**src/rtl/seq_detect_pkg.sv**
```systemverilog
// Shared types and sizing helpers for the sequence-detector controller.
package seq_detect_pkg;

    localparam int unsigned MAX_LEN_DEF = 8;

    typedef enum logic [1:0] {
        IDLE  = 2'd0,
        ARMED = 2'd1,
        RUN   = 2'd2
    } ctrl_state_t;

    function automatic int unsigned len_width(input int unsigned max_len);
        return $clog2(max_len + 1);
    endfunction

endpackage

```
**src/rtl/seq_match_core.sv**
```systemverilog
// Serial match core: history shift register, fill counter, masked pattern compare
// and optional history clear after a match.
module seq_match_core
    import seq_detect_pkg::*;
#(
    parameter int unsigned MAX_LEN = MAX_LEN_DEF,
    parameter int unsigned LEN_W   = len_width(MAX_LEN)
) (
    input  logic               clk,
    input  logic               rst,
    input  logic               clear,
    input  logic               shift_en,
    input  logic               in_bit,
    input  logic [MAX_LEN-1:0] pattern,
    input  logic [LEN_W-1:0]   len,
    input  logic               overlap,
    output logic               match_c
);

    logic [MAX_LEN-1:0] hist_q, hist_d;
    logic [LEN_W-1:0]   hist_len_q, hist_len_d;
    logic [MAX_LEN-1:0] hist_shift;
    logic [MAX_LEN-1:0] mask;
    logic [LEN_W-1:0]   len_inc;

    // Candidate history and fill level if this cycle's bit is accepted.
    always_comb begin
        hist_shift = {hist_q[MAX_LEN-2:0], in_bit};
        len_inc    = (hist_len_q >= len) ? len : hist_len_q + LEN_W'(1);
        mask       = '0;
        for (int i = 0; i < int'(MAX_LEN); i++) begin
            mask[i] = (LEN_W'(i) < len);
        end
        match_c = shift_en && (len_inc == len) && (((hist_shift ^ pattern) & mask) == '0);
    end

    always_comb begin
        hist_d     = hist_q;
        hist_len_d = hist_len_q;
        if (clear) begin
            hist_d     = '0;
            hist_len_d = '0;
        end else if (shift_en) begin
            hist_d     = hist_shift;
            hist_len_d = (match_c && !overlap) ? '0 : len_inc;
        end
    end

    always_ff @(posedge clk) begin
        if (rst) begin
            hist_q     <= '0;
            hist_len_q <= '0;
        end else begin
            hist_q     <= hist_d;
            hist_len_q <= hist_len_d;
        end
    end

endmodule

```
**src/rtl/seq_detect_ctrl.sv**
```systemverilog
// Sequence-detector controller: config handshake, IDLE/ARMED/RUN FSM, match counter.
// Define SEQ_DETECT_CTRL_ASSERT_EN to compile in the embedded assertions.
module seq_detect_ctrl
    import seq_detect_pkg::*;
#(
    parameter  int unsigned MAX_LEN = MAX_LEN_DEF,
    parameter  int unsigned CNT_W   = 16,
    localparam int unsigned LEN_W   = len_width(MAX_LEN)
) (
    input  logic               clk,
    input  logic               rst,
    input  logic               cfg_valid,
    output logic               cfg_ready,
    input  logic [MAX_LEN-1:0] cfg_pattern,
    input  logic [LEN_W-1:0]   cfg_len,
    input  logic               cfg_overlap,
    output logic               cfg_err,
    input  logic               start,
    input  logic               stop,
    input  logic               in,
    input  logic               in_valid,
    output logic               detect,
    output logic               busy,
    output logic [CNT_W-1:0]   match_count,
    output logic [1:0]         current
);

    ctrl_state_t        state_q, state_d;
    logic [MAX_LEN-1:0] pat_q, pat_d;
    logic [LEN_W-1:0]   len_q, len_d;
    logic               ovl_q, ovl_d;
    logic [CNT_W-1:0]   cnt_q, cnt_d;
    logic               detect_q, detect_d;
    logic               cfg_err_q, cfg_err_d;

    logic hs, legal, run_start, shift_en, match_c;

    assign hs        = cfg_valid && cfg_ready;
    assign legal     = (cfg_len != '0) && (cfg_len <= LEN_W'(MAX_LEN));
    assign run_start = (state_q == ARMED) && start && !hs;
    assign shift_en  = (state_q == RUN) && in_valid && !stop;

    always_ff @(posedge clk) begin
        if (rst) state_q <= IDLE;
        else     state_q <= state_d;
    end

    // A config handshake in ARMED takes priority over start.
    always_comb begin
        state_d = state_q;
        case (state_q)
            IDLE:    if (hs && legal) state_d = ARMED;
            ARMED:   if (!hs && start) state_d = RUN;
            RUN:     if (stop) state_d = ARMED;
            default: state_d = IDLE;
        endcase
    end

    always_comb begin
        cfg_ready = 1'b0;
        busy      = 1'b0;
        case (state_q)
            IDLE, ARMED: cfg_ready = 1'b1;
            RUN:         busy      = 1'b1;
            default:     ;
        endcase
    end

    seq_match_core #(
        .MAX_LEN (MAX_LEN),
        .LEN_W   (LEN_W)
    ) u_core (
        .clk      (clk),
        .rst      (rst),
        .clear    (run_start),
        .shift_en (shift_en),
        .in_bit   (in),
        .pattern  (pat_q),
        .len      (len_q),
        .overlap  (ovl_q),
        .match_c  (match_c)
    );

    always_comb begin
        pat_d     = pat_q;
        len_d     = len_q;
        ovl_d     = ovl_q;
        cnt_d     = cnt_q;
        detect_d  = match_c;
        cfg_err_d = hs && !legal;
        if (hs && legal) begin
            pat_d = cfg_pattern;
            len_d = cfg_len;
            ovl_d = cfg_overlap;
        end
        if (run_start) begin
            cnt_d = '0;
        end else if (match_c && (cnt_q != {CNT_W{1'b1}})) begin
            cnt_d = cnt_q + CNT_W'(1);
        end
    end

    always_ff @(posedge clk) begin
        if (rst) begin
            pat_q     <= '0;
            len_q     <= '0;
            ovl_q     <= 1'b0;
            cnt_q     <= '0;
            detect_q  <= 1'b0;
            cfg_err_q <= 1'b0;
        end else begin
            pat_q     <= pat_d;
            len_q     <= len_d;
            ovl_q     <= ovl_d;
            cnt_q     <= cnt_d;
            detect_q  <= detect_d;
            cfg_err_q <= cfg_err_d;
        end
    end

    assign current     = 2'(state_q);
    assign detect      = detect_q;
    assign cfg_err     = cfg_err_q;
    assign match_count = cnt_q;

`ifdef SEQ_DETECT_CTRL_ASSERT_EN
    a_no_x: assert property (@(posedge clk) disable iff (rst)
        !$isunknown({current, detect, match_count}));
    a_legal_state: assert property (@(posedge clk) disable iff (rst)
        current != 2'd3);
    a_detect_src: assert property (@(posedge clk) disable iff (rst)
        detect |-> $past(state_q == RUN && in_valid));
    a_ready_busy: assert property (@(posedge clk) disable iff (rst)
        !(cfg_ready && busy));
`else
    // Assertions compiled out; behaviour is unchanged.
`endif

endmodule
```
**config.mk**
```make
export PLATFORM = asap7
export DESIGN_NAME = seq_detect_ctrl
export DESIGN_NICKNAME = d
export VERILOG_FILES = /design/src/rtl/seq_detect_pkg.sv /design/src/rtl/seq_match_core.sv /design/src/rtl/seq_detect_ctrl.sv
export SDC_FILE = /design/constraint.sdc
export NUM_CORES = 1
export LEC_CHECK = 0
export BUFFER_PORTS_ARGS = -buffer_cell BUFx4_ASAP7_75t_R
export CORE_MARGIN = 1
export CORE_UTILIZATION = 59
export CORNER = TC
export CTS_BUF_LIST = BUFx4_ASAP7_75t_R
export DETAILED_ROUTE_END_ITERATION = 16
export GPL_TIMING_DRIVEN = 1
export PLACE_DENSITY_LB_ADDON = 0.12
export SLEW_MARGIN = 5
export SYNTH_ARGS = -nofsm -noshare
export SYNTH_HDL_FRONTEND = slang
export SYNTH_HIERARCHICAL = 1
export SYNTH_MINIMUM_KEEP_SIZE = 0
export SYNTH_SLANG_ARGS = --single-unit
```
**constraint.sdc**
```tcl
# times in ps, capacitances in fF
create_clock -name clk -period 550 [get_ports clk]
set_input_delay 82.5 -clock clk [delete_from_list [all_inputs] [get_ports clk]]
set_output_delay 82.5 -clock clk [all_outputs]
set_load 2 [all_outputs]
```
; ---- Word-level counts from Yosys, hierarchy flattened
; Index checks and enable logic that the tools add are counted.
[classes]
div_mod_pow = 0
shifts = 0
n_mul = 0
n_addsub = 2
n_bitwise = 2
reduce_logical = 23
n_eq_ne = 7
muxes = 8
magnitude_cmp = 10
[ops]
columns = op, n
row1 = $add A16 B1 Y16 const B, 1
row2 = $lt A3 B4 Y1 const A, 4
row3 = $ne A16 B16 Y1 const B, 1
row4 = $logic_and A1 B1 Y1, 13
row5 = $and A8 B8 Y8, 1
row6 = $logic_not A8 Y1, 1
row7 = $lt A1 B4 Y1 const A, 2
row8 = $lt A2 B4 Y1 const A, 2
row9 = $mux W4, 2
row10 = $xor A8 B8 Y8, 1
row11 = $mux W2, 3
row12 = $pmux W2 S3, 1
row13 = $add A4 B1 Y4 const B, 1
row14 = $eq A4 B4 Y1, 1
row15 = $ge A4 B4 Y1, 1
row16 = $le A4 B4 Y1 const B, 1
row17 = $logic_not A1 Y1, 4
row18 = $ne A2 B2 Y1 const B, 2
row19 = $reduce_bool A4 Y1, 1
row20 = $reduce_or A2 Y1, 2
row21 = $reduce_and A3 Y1, 1
row22 = $eq A2 B1 Y1 const B, 1
row23 = $eq A2 B2 Y1 const B, 1
row24 = $logic_not A2 Y1, 1
row25 = other kinds (2), 3
[word_totals]
reg_bits = 44
output_inout_bits = 22
elab_cells = 61
romBits = 0
latchBits = 0
ram_bits = 0
memories = 0

; ---- Logic depth before layout (Yosys ltp)
; Gate-level depths: netlist of the first run.
[depth]
word_depth = 8
ltp_mapped = 12
ltp_nobuf = 12

; ---- By module
; The synthesis of the first run kept the hierarchy.
[modules_own_cells]
columns = mod, area_each_um2, seq_area_each_um2, n_inst, cells_per_inst
row1 = seq_detect_ctrl, 22.089, 9.623, 1, 180
row2 = seq_match_core, 14.157, 3.208, 1, 110

; ---- Least setup slack after synthesis of the first run
; Ideal clock, no wire load.
[synth_path]
path_kind = reg-to-reg
from = register state_q[1] (netlist: current[1])
to = register cnt_q[14] (netlist: match_count[14])
stages_incl_launch_ff = 13
arrival_ps = 451.1
path_buffers = 0
period_less_slack_ps = 457.8
setup_slack_ps = 92.2
setup_time_ps = 6.8
path_cell_list = DFFHQNx1 INVx1 AND3x1 AND2x2 INVx1 OR5x1 AO221x2 INVx1 INVx1 OR3x2 OR2x6 OR3x1 OA211x2
[synth_via]
word_cells_on_any_way = 15
cone_classes = eq/ne: 2 / mux: 1 / reduce/logical: 12
[synth_lines]
columns = element, line
row1 = "start, declared", seq_detect_ctrl.sv:28  ; ctrl_state_t state_q, state_d;
row2 = "start signal, assigned", seq_detect_ctrl.sv:45  ; else state_q <= state_d;
row3 = $eq A2 B2 Y1, seq_detect_ctrl.sv:41  ; assign shift_en = (state_q == RUN) && in_valid && !stop;
row4 = $logic_and A1 B1 Y1 (2 in series), seq_detect_ctrl.sv:41
row5 = named net shift_en, seq_detect_ctrl.sv:36  ; logic hs, legal, run_start, shift_en, match_c;
row6 = $logic_and A1 B1 Y1 (2 in series), seq_match_core.sv:34  ; match_c = shift_en && (len_inc == len) && (((hist_shift ^ pattern) & mask) == '0);
row7 = named net detect_d, seq_detect_ctrl.sv:33  ; logic detect_q, detect_d;
row8 = $logic_and A1 B1 Y1, seq_detect_ctrl.sv:98  ; end else if (match_c && (cnt_q != {CNT_W{1'b1}})) begin
row9 = "end signal, assigned", seq_detect_ctrl.sv:115  ; cnt_q <= cnt_d;
row10 = "end, declared", seq_detect_ctrl.sv:32  ; logic [CNT_W-1:0] cnt_q, cnt_d;
; The timed path passes the listed nets, and every way through them passes these cells.
; A chain may end at the register's enable or synchronous reset.

; ---- Final worst setup path of the first run
; Same ends and word-level chain as after synthesis.

==> reports/results.tsv, run 1 <==
stage	metric	value	unit
outcome	status	completed	
sta	worst_pin_slew	194	ps
clock_network	cts_max_level	2	
worst_setup_path	required	603	ps
place	dp_hpwl	467	um
clock_network	cts_setup_buffers	0	
drt	totalWireLength	612	um
synth	syn_area	36.2	um2
clock_network	numCtsBuffers	5	
sta	finalCritPeriodShare	85.7	%
place	io_buffers	41	
sta	slew_violations	0	
layout	final_common_cell	INVx1	
layout	layout_common_cells	48 x INVx1, 46 x BUFx4, 44 x DFFHQNx1, 26 x NAND2x1, 24 x OA211x2	
worst_setup_path	r2r_start	current[1]	
worst_setup_path	cp-start-kind	register	
sta	final.setup.tns	0	ps
floorplan	fp.dieArea	96.8	um2
worst_setup_path	cp-startpoint	current[1]	
drt	wl_per_cell	1.61	um
worst_setup_path	cpMaxStageDelayCell	DFFHQNx1	
synth	synthXorXnorAreaFrac	8.05	%
power	power_density	4270	nW/um2
drt	ant_nets	0	
sta	rsz0062_at_grt	no	
layout	fill_cells	306	
worst_setup_path	cp_max_fo	12	
synth	synthCells	290	
layout	num-nets-final	345	
clock_network	hold_buffers	0	
sta	period_minus_slack	471	ps
layout	antenna_cells	0	
flow_run	max_cap_viol_count	0	
synth	syn_nets	310	
drt	firstDrtPassIters	3	
clock_network	clk_latency	57	ps
synth	yosysUniqueCellTypes	36	
floorplan	die_h	9.84	um
layout	drive_gt1_share	40.3	%
layout	areaGrowthSynthToFinish	14.4	%
min_path	hold_path.class	input pin to register	
synth	ys_warn_count	33	
clock_network	clockBufferDepth	2	
clock_network	cts_root_buf	BUFx4	
synth	synth_comb_area_leader	simple AND/OR/NAND/NOR gates	
sta	clock.fmax	2.12	GHz
worst_setup_path	worstPathCellList	INVx1 -> AND3x1 -> AND2x2 -> INVx1 -> OR5x1 -> AO221x2 -> INVx1 -> INVx1 -> OR3x2 -> OR2x6 -> OR3x1 -> OA211x2	
global_routing	first_global_vias	2339	
clock_network	cts_tree	done	
floorplan	io_pins	42	
worst_setup_path	path_delay_family	simple AND/OR/NAND/NOR gates	
synth	ys_seq_area_share	35.4	%
power	p_sw	46.4	uW
min_path	min_from	stop	
worst_setup_path	crit_arrival	524	ps
worst_setup_path	cp_common_cell	INVx1	
drt	routed-via-count	2556	
synth	synth-simple-area-share	24.1	%
global_routing	grt_max_degree	25	
synth	synth_seq_cells	44	
global_routing	grt_use_total	8.05	%
synth	avgSynthCellArea	0.125	um2
drt	drt_iter0_markers	78	
clock_network	cts_sinks	44	
floorplan	die_x	9.84	um
sta	setup_viol	0	
power	vdd_ir_drop_max	1060	uV
power	p_comb_share	16.0	%
sta	fin_skew	3.60	ps
global_routing	grt_pass1_wl	1030	um
synth	synth-compound-area-share	22.8	%
worst_setup_path	path_buf_inv	4	
layout	regArea	12.8	um2
clock_network	cts_resized	0	
floorplan	core	58.8	um2
drt	vias_per_cell	6.71	
synth	synthAdderAreaFrac	0	%
place	place_ws	68.3	ps
sta	final_hold_viol_count	0	
floorplan	placementRows	28	
worst_setup_path	slowest_delay	70	ps
power	leakage	0.0411	uW
power	internal_power	131	uW
place	place_congestion	0.562	
worst_setup_path	cp-end-kind	register	
sta	slew_headroom	39.4	%
power	seq_power_share	56.2	%
drt	drc_errors	0	
clock_network	clk_pin_slew	26	ps
floorplan	initial_core_util	61.7	%
sta	whs	54.4	ps
power	power_frac_clock	27.8	%
sta	worst_slack	78.8	ps
worst_setup_path	worstSetupPathType	register to register	
global_routing	globalRouteOverflowTotal	0	
power	netSwitchingFraction	26.2	%
layout	multi_input_area	19.9	um2
[state kept, by name, indices dropped and copies added, names as in the netlist]
name	cells
u_core/hist_len_q	4
match_count	16
u_core/hist_q	7
pat_q	8
len_q	4
ovl_q	1
cfg_err	1
current	2
detect	1
[area by class of cell]
cell class	count	share of cell area, %
repair buffers	43	10.5
clock inverters	2	0.351
well taps	56	3.94
clock buffers	5	1.23
inverters	48	5.06
flip-flops and latches	44	30.9
multi-input cells	183	48.0
[worst paths after layout]
kind | to | cells after the start | slack, ps
setup / recovery | match_count[14] | 12 | 79
hold / removal | current[0] | 2 | 54
setup reg to reg | match_count[14] | 12 | 79
hold reg to reg | match_count[15] | 1 | 59
[cells by family (layout without fill, tap and decap cells)]
kind of cell / count (synthesis) / after routing
AO/OA/AOI/OAI: 71 / 71
XOR/XNOR: 18 / 18
buffers and inverters: 63 / 98
flip-flops: 44 / 44
AND/OR/NAND/NOR: 94 / 94
[per-layer routing]
metal	wire, um	vias to the layer above	global-route usage (%)
M1	-	1050	-
M2	253	1353	18.7
M3	287	128	14.9
M4	54	25	3.50
M5	16	0	2.34
M6	0	0	0
M7	0	-	0
[cell usage after synthesis]
cell,n,area [um2]
AND2x2,11,0.962
AND3x1,15,1.31
AND4x1,2,0.204
AO21x1,8,0.700
AO221x1,3,0.437
AO221x2,4,0.642
AO22x1,2,0.262
AO32x1,1,0.117
AO33x2,1,0.146
AOI211x1,1,0.175
AOI21x1,3,0.350
BUFx2,7,0.510
BUFx3,4,0.350
BUFx4f,1,0.117
BUFx6f,3,0.437
DFFHQNx1,44,12.8
INVx1,48,2.10
NAND2x1,26,2.27
NAND3x1,1,0.160
NOR2x1,9,0.787
NOR2x2,1,0.146
OA211x2,24,2.80
OA21x2,15,1.53
OA22x2,1,0.146
OAI21x1,7,0.816
OAI22x1,1,0.146
OR2x2,2,0.175
OR2x6,1,0.175
OR3x1,14,1.22
OR3x2,1,0.102
OR4x1,6,0.612
OR4x2,4,0.467
OR5x1,1,0.117
XNOR2x1,2,0.350
XNOR2x2,12,1.92
XOR2x2,4,0.642
[stage by stage]
stage                     instance area [um2]  power (uW)  util (%)  cells
after floorplan                          36.2         126         -    290
after global placement                   40.8         132      69.4    374
after detailed placement                 40.8         132      69.4    374
after CTS                                41.5         178      70.6    381
after global routing                     41.5         182      70.6    381
final                                    41.5         177      70.6    381
[power groups by stage]
stage               Sequential (uW)  Combinational (uW)  Clock (uW)
finish                         99.6                28.4        49.2
detailed placement              104                28.3           0
CTS                            99.7                28.4        49.6
floorplan                       103                23.0           0
global route                   99.8                29.9        52.6
global placement                104                28.1           0
Power figures use the tool's default switching activity.
==> run 2, diff against run 1 <==
==> constraint.sdc (replaced) <==
# times in ps, capacitances in fF
create_clock -name clk -period 540 [get_ports clk]
set_input_delay 81 -clock clk [delete_from_list [all_inputs] [get_ports clk]]
set_output_delay 81 -clock clk [all_outputs]
set_load 2 [all_outputs]
==> run 2 against run 1 <==
Net effect: combinational power up 2%; non-clock buffer count down 1; register-to-register slack worse by 10 ps; clock skew down 0.39 ps; routed wire length up 1.1%; worst hold slack worse by 1.5 ps; clock power up 2%; die area unchanged; total power up 2.0%; setup slack worse by 10 ps; via count down 1.1%.
==> reports/results.tsv, run 2 (synthesis gave the netlist of run 1 again) <==
stage	metric	value	unit	change
floorplan	core	58.8	um2	unchanged
sta	slew_violations	0		unchanged
drt	drc_errors	0		unchanged
sta	setup_viol	0		unchanged
worst_setup_path	cp_max_fo	12		unchanged
worst_setup_path	cp-startpoint	current[1]		
global_routing	grt_use_total	8.11	%	+0.064 points
worst_setup_path	r2r_start	current[1]		
clock_network	hold_buffers	0		unchanged
drt	drt_iter0_markers	62		-21%
clock_network	clk_latency	57	ps	about the same
layout	drive_gt1_share	40.3	%	unchanged
sta	final.setup.tns	0	ps	unchanged
sta	rsz0062_at_grt	no		
min_path	min_from	stop		
sta	worst_pin_slew	192	ps	-1.76 ps
flow_run	max_cap_viol_count	0		unchanged
drt	wl_per_cell	1.62	um	+1.1%
global_routing	grt_max_degree	25		unchanged
global_routing	first_global_vias	2389		+2.1%
power	vdd_ir_drop_max	1250	uV	+18%
clock_network	cts_root_buf	BUFx4		
floorplan	fp.dieArea	96.8	um2	unchanged
floorplan	die_x	9.84	um	unchanged
layout	layout_common_cells	48 x INVx1, 46 x BUFx4, 44 x DFFHQNx1, 26 x NAND2x1, 24 x OA211x2		
global_routing	globalRouteOverflowTotal	0		unchanged
drt	totalWireLength	619	um	+1.1%
power	leakage	0.0409	uW	-0.44%
sta	clock.fmax	2.12	GHz	about the same
sta	final_hold_viol_count	0		unchanged
sta	period_minus_slack	471	ps	+0.141 ps
drt	routed-via-count	2529		-1.1%
clock_network	clockBufferDepth	2		unchanged
place	io_buffers	41		unchanged
sta	whs	52.9	ps	-1.49 ps
place	dp_hpwl	466	um	-0.21%
worst_setup_path	cp-end-kind	register		
drt	vias_per_cell	6.64		-1.1%
layout	largest_reg_flops	16		unchanged
clock_network	cts_setup_buffers	0		unchanged
worst_setup_path	required	593	ps	-9 ps
floorplan	die_h	9.84	um	unchanged
worst_setup_path	cp-start-kind	register		
drt	firstDrtPassIters	4		+1
layout	multi_input_area	19.9	um2	unchanged
layout	regArea	12.8	um2	unchanged
drt	ant_nets	0		unchanged
clock_network	cts_resized	0		unchanged
layout	antenna_cells	0		unchanged
clock_network	cts_max_level	2		unchanged
layout	fill_cells	322		+5.2%
layout	num-nets-final	344		-0.29%
min_path	hold_path.class	input pin to register		
layout	final_common_cell	INVx1		
clock_network	cts_tree	done		
clock_network	numCtsBuffers	5		unchanged
worst_setup_path	crit_arrival	525	ps	about the same
worst_setup_path	worstSetupPathType	register to register		
global_routing	grt_pass1_wl	1040	um	+1.1%
sta	fin_skew	3.21	ps	-0.391 ps
place	place_congestion	0.584		+4.0%
sta	finalCritPeriodShare	87.3	%	+1.6 points
floorplan	io_pins	42		unchanged
layout	areaGrowthSynthToFinish	14.3	%	
floorplan	placementRows	28		unchanged
outcome	status	completed		
sta	slew_headroom	40.0	%	+0.55 points
clock_network	cts_sinks	44		unchanged
power	power_density	4360	nW/um2	+2.1%
floorplan	initial_core_util	61.7	%	unchanged
clock_network	clk_pin_slew	25	ps	about the same
==> run 2: cell type report <==
class	count	area share, %
Tap cell	56	3.94
Multi-Input combinational cell	183	48.0
Inverter	48	5.07
Timing Repair Buffer	42	10.3
Clock buffer	5	1.23
Clock inverter	3	0.457
Sequential cell	44	31.0
==> run 2: path summary, 6_finish.rpt <==
path | endpoint | slack, ps | depth (start not counted)
worst max-delay path | match_count[14] | 69 | 12
worst min-delay path | current[0] | 53 | 2
worst max register to register | match_count[14] | 69 | 12
worst min register to register | match_count[15] | 57 | 1
==> run 2: per-stage QoR <==
| step | utilization [%] | worst slack, ps | cell area [um2] | cells | total power (uW) |
|---|---|---|---|---|---|
| after floorplan | - | 82.2 | 36.2 | 290 | 129 |
| after global placement | 69.3 | 61.7 | 40.7 | 373 | 134 |
| after detailed placement | 69.3 | 55.3 | 40.7 | 373 | 135 |
| after CTS | 70.5 | 71.0 | 41.4 | 381 | 182 |
| after global routing | 70.5 | 50.6 | 41.4 | 381 | 186 |
| final | 70.5 | 68.6 | 41.4 | 381 | 181 |
==> run 2: worst max-delay path, cell delays in order (launching register included) <==
cell      delay, ps
DFFHQNx1         69
INVx1            27
AND3x1           32
AND2x2           43
INVx1            18
OR5x1            39
AO221x2          43
INVx1            20
INVx1            22
OR3x2            47
OR2x6            34
OR3x1            34
OA211x2          37
==> run 2: per-layer routing <==
metal | global-route usage (%) | routed length [um] | share of wire [%] | vias to the layer above
M1 | - | - | - | 1049
M4 | 3.87 | 63 | 10 | 31
M2 | 19.2 | 262 | 42 | 1323
M7 | 0 | 0 | 0 | -
M5 | 2.25 | 17 | 2.7 | 0
M6 | 0 | 0 | 0 | 0
M3 | 14.5 | 275 | 44 | 126
==> run 2: power breakdown <==
group,total [uW],switching [uW],leakage (uW),internal [uW]
sequential,101,2.10,0.00971,99.3
clock,50.4,31.8,0.000776,18.6
combinational,29.0,13.3,0.0304,15.7
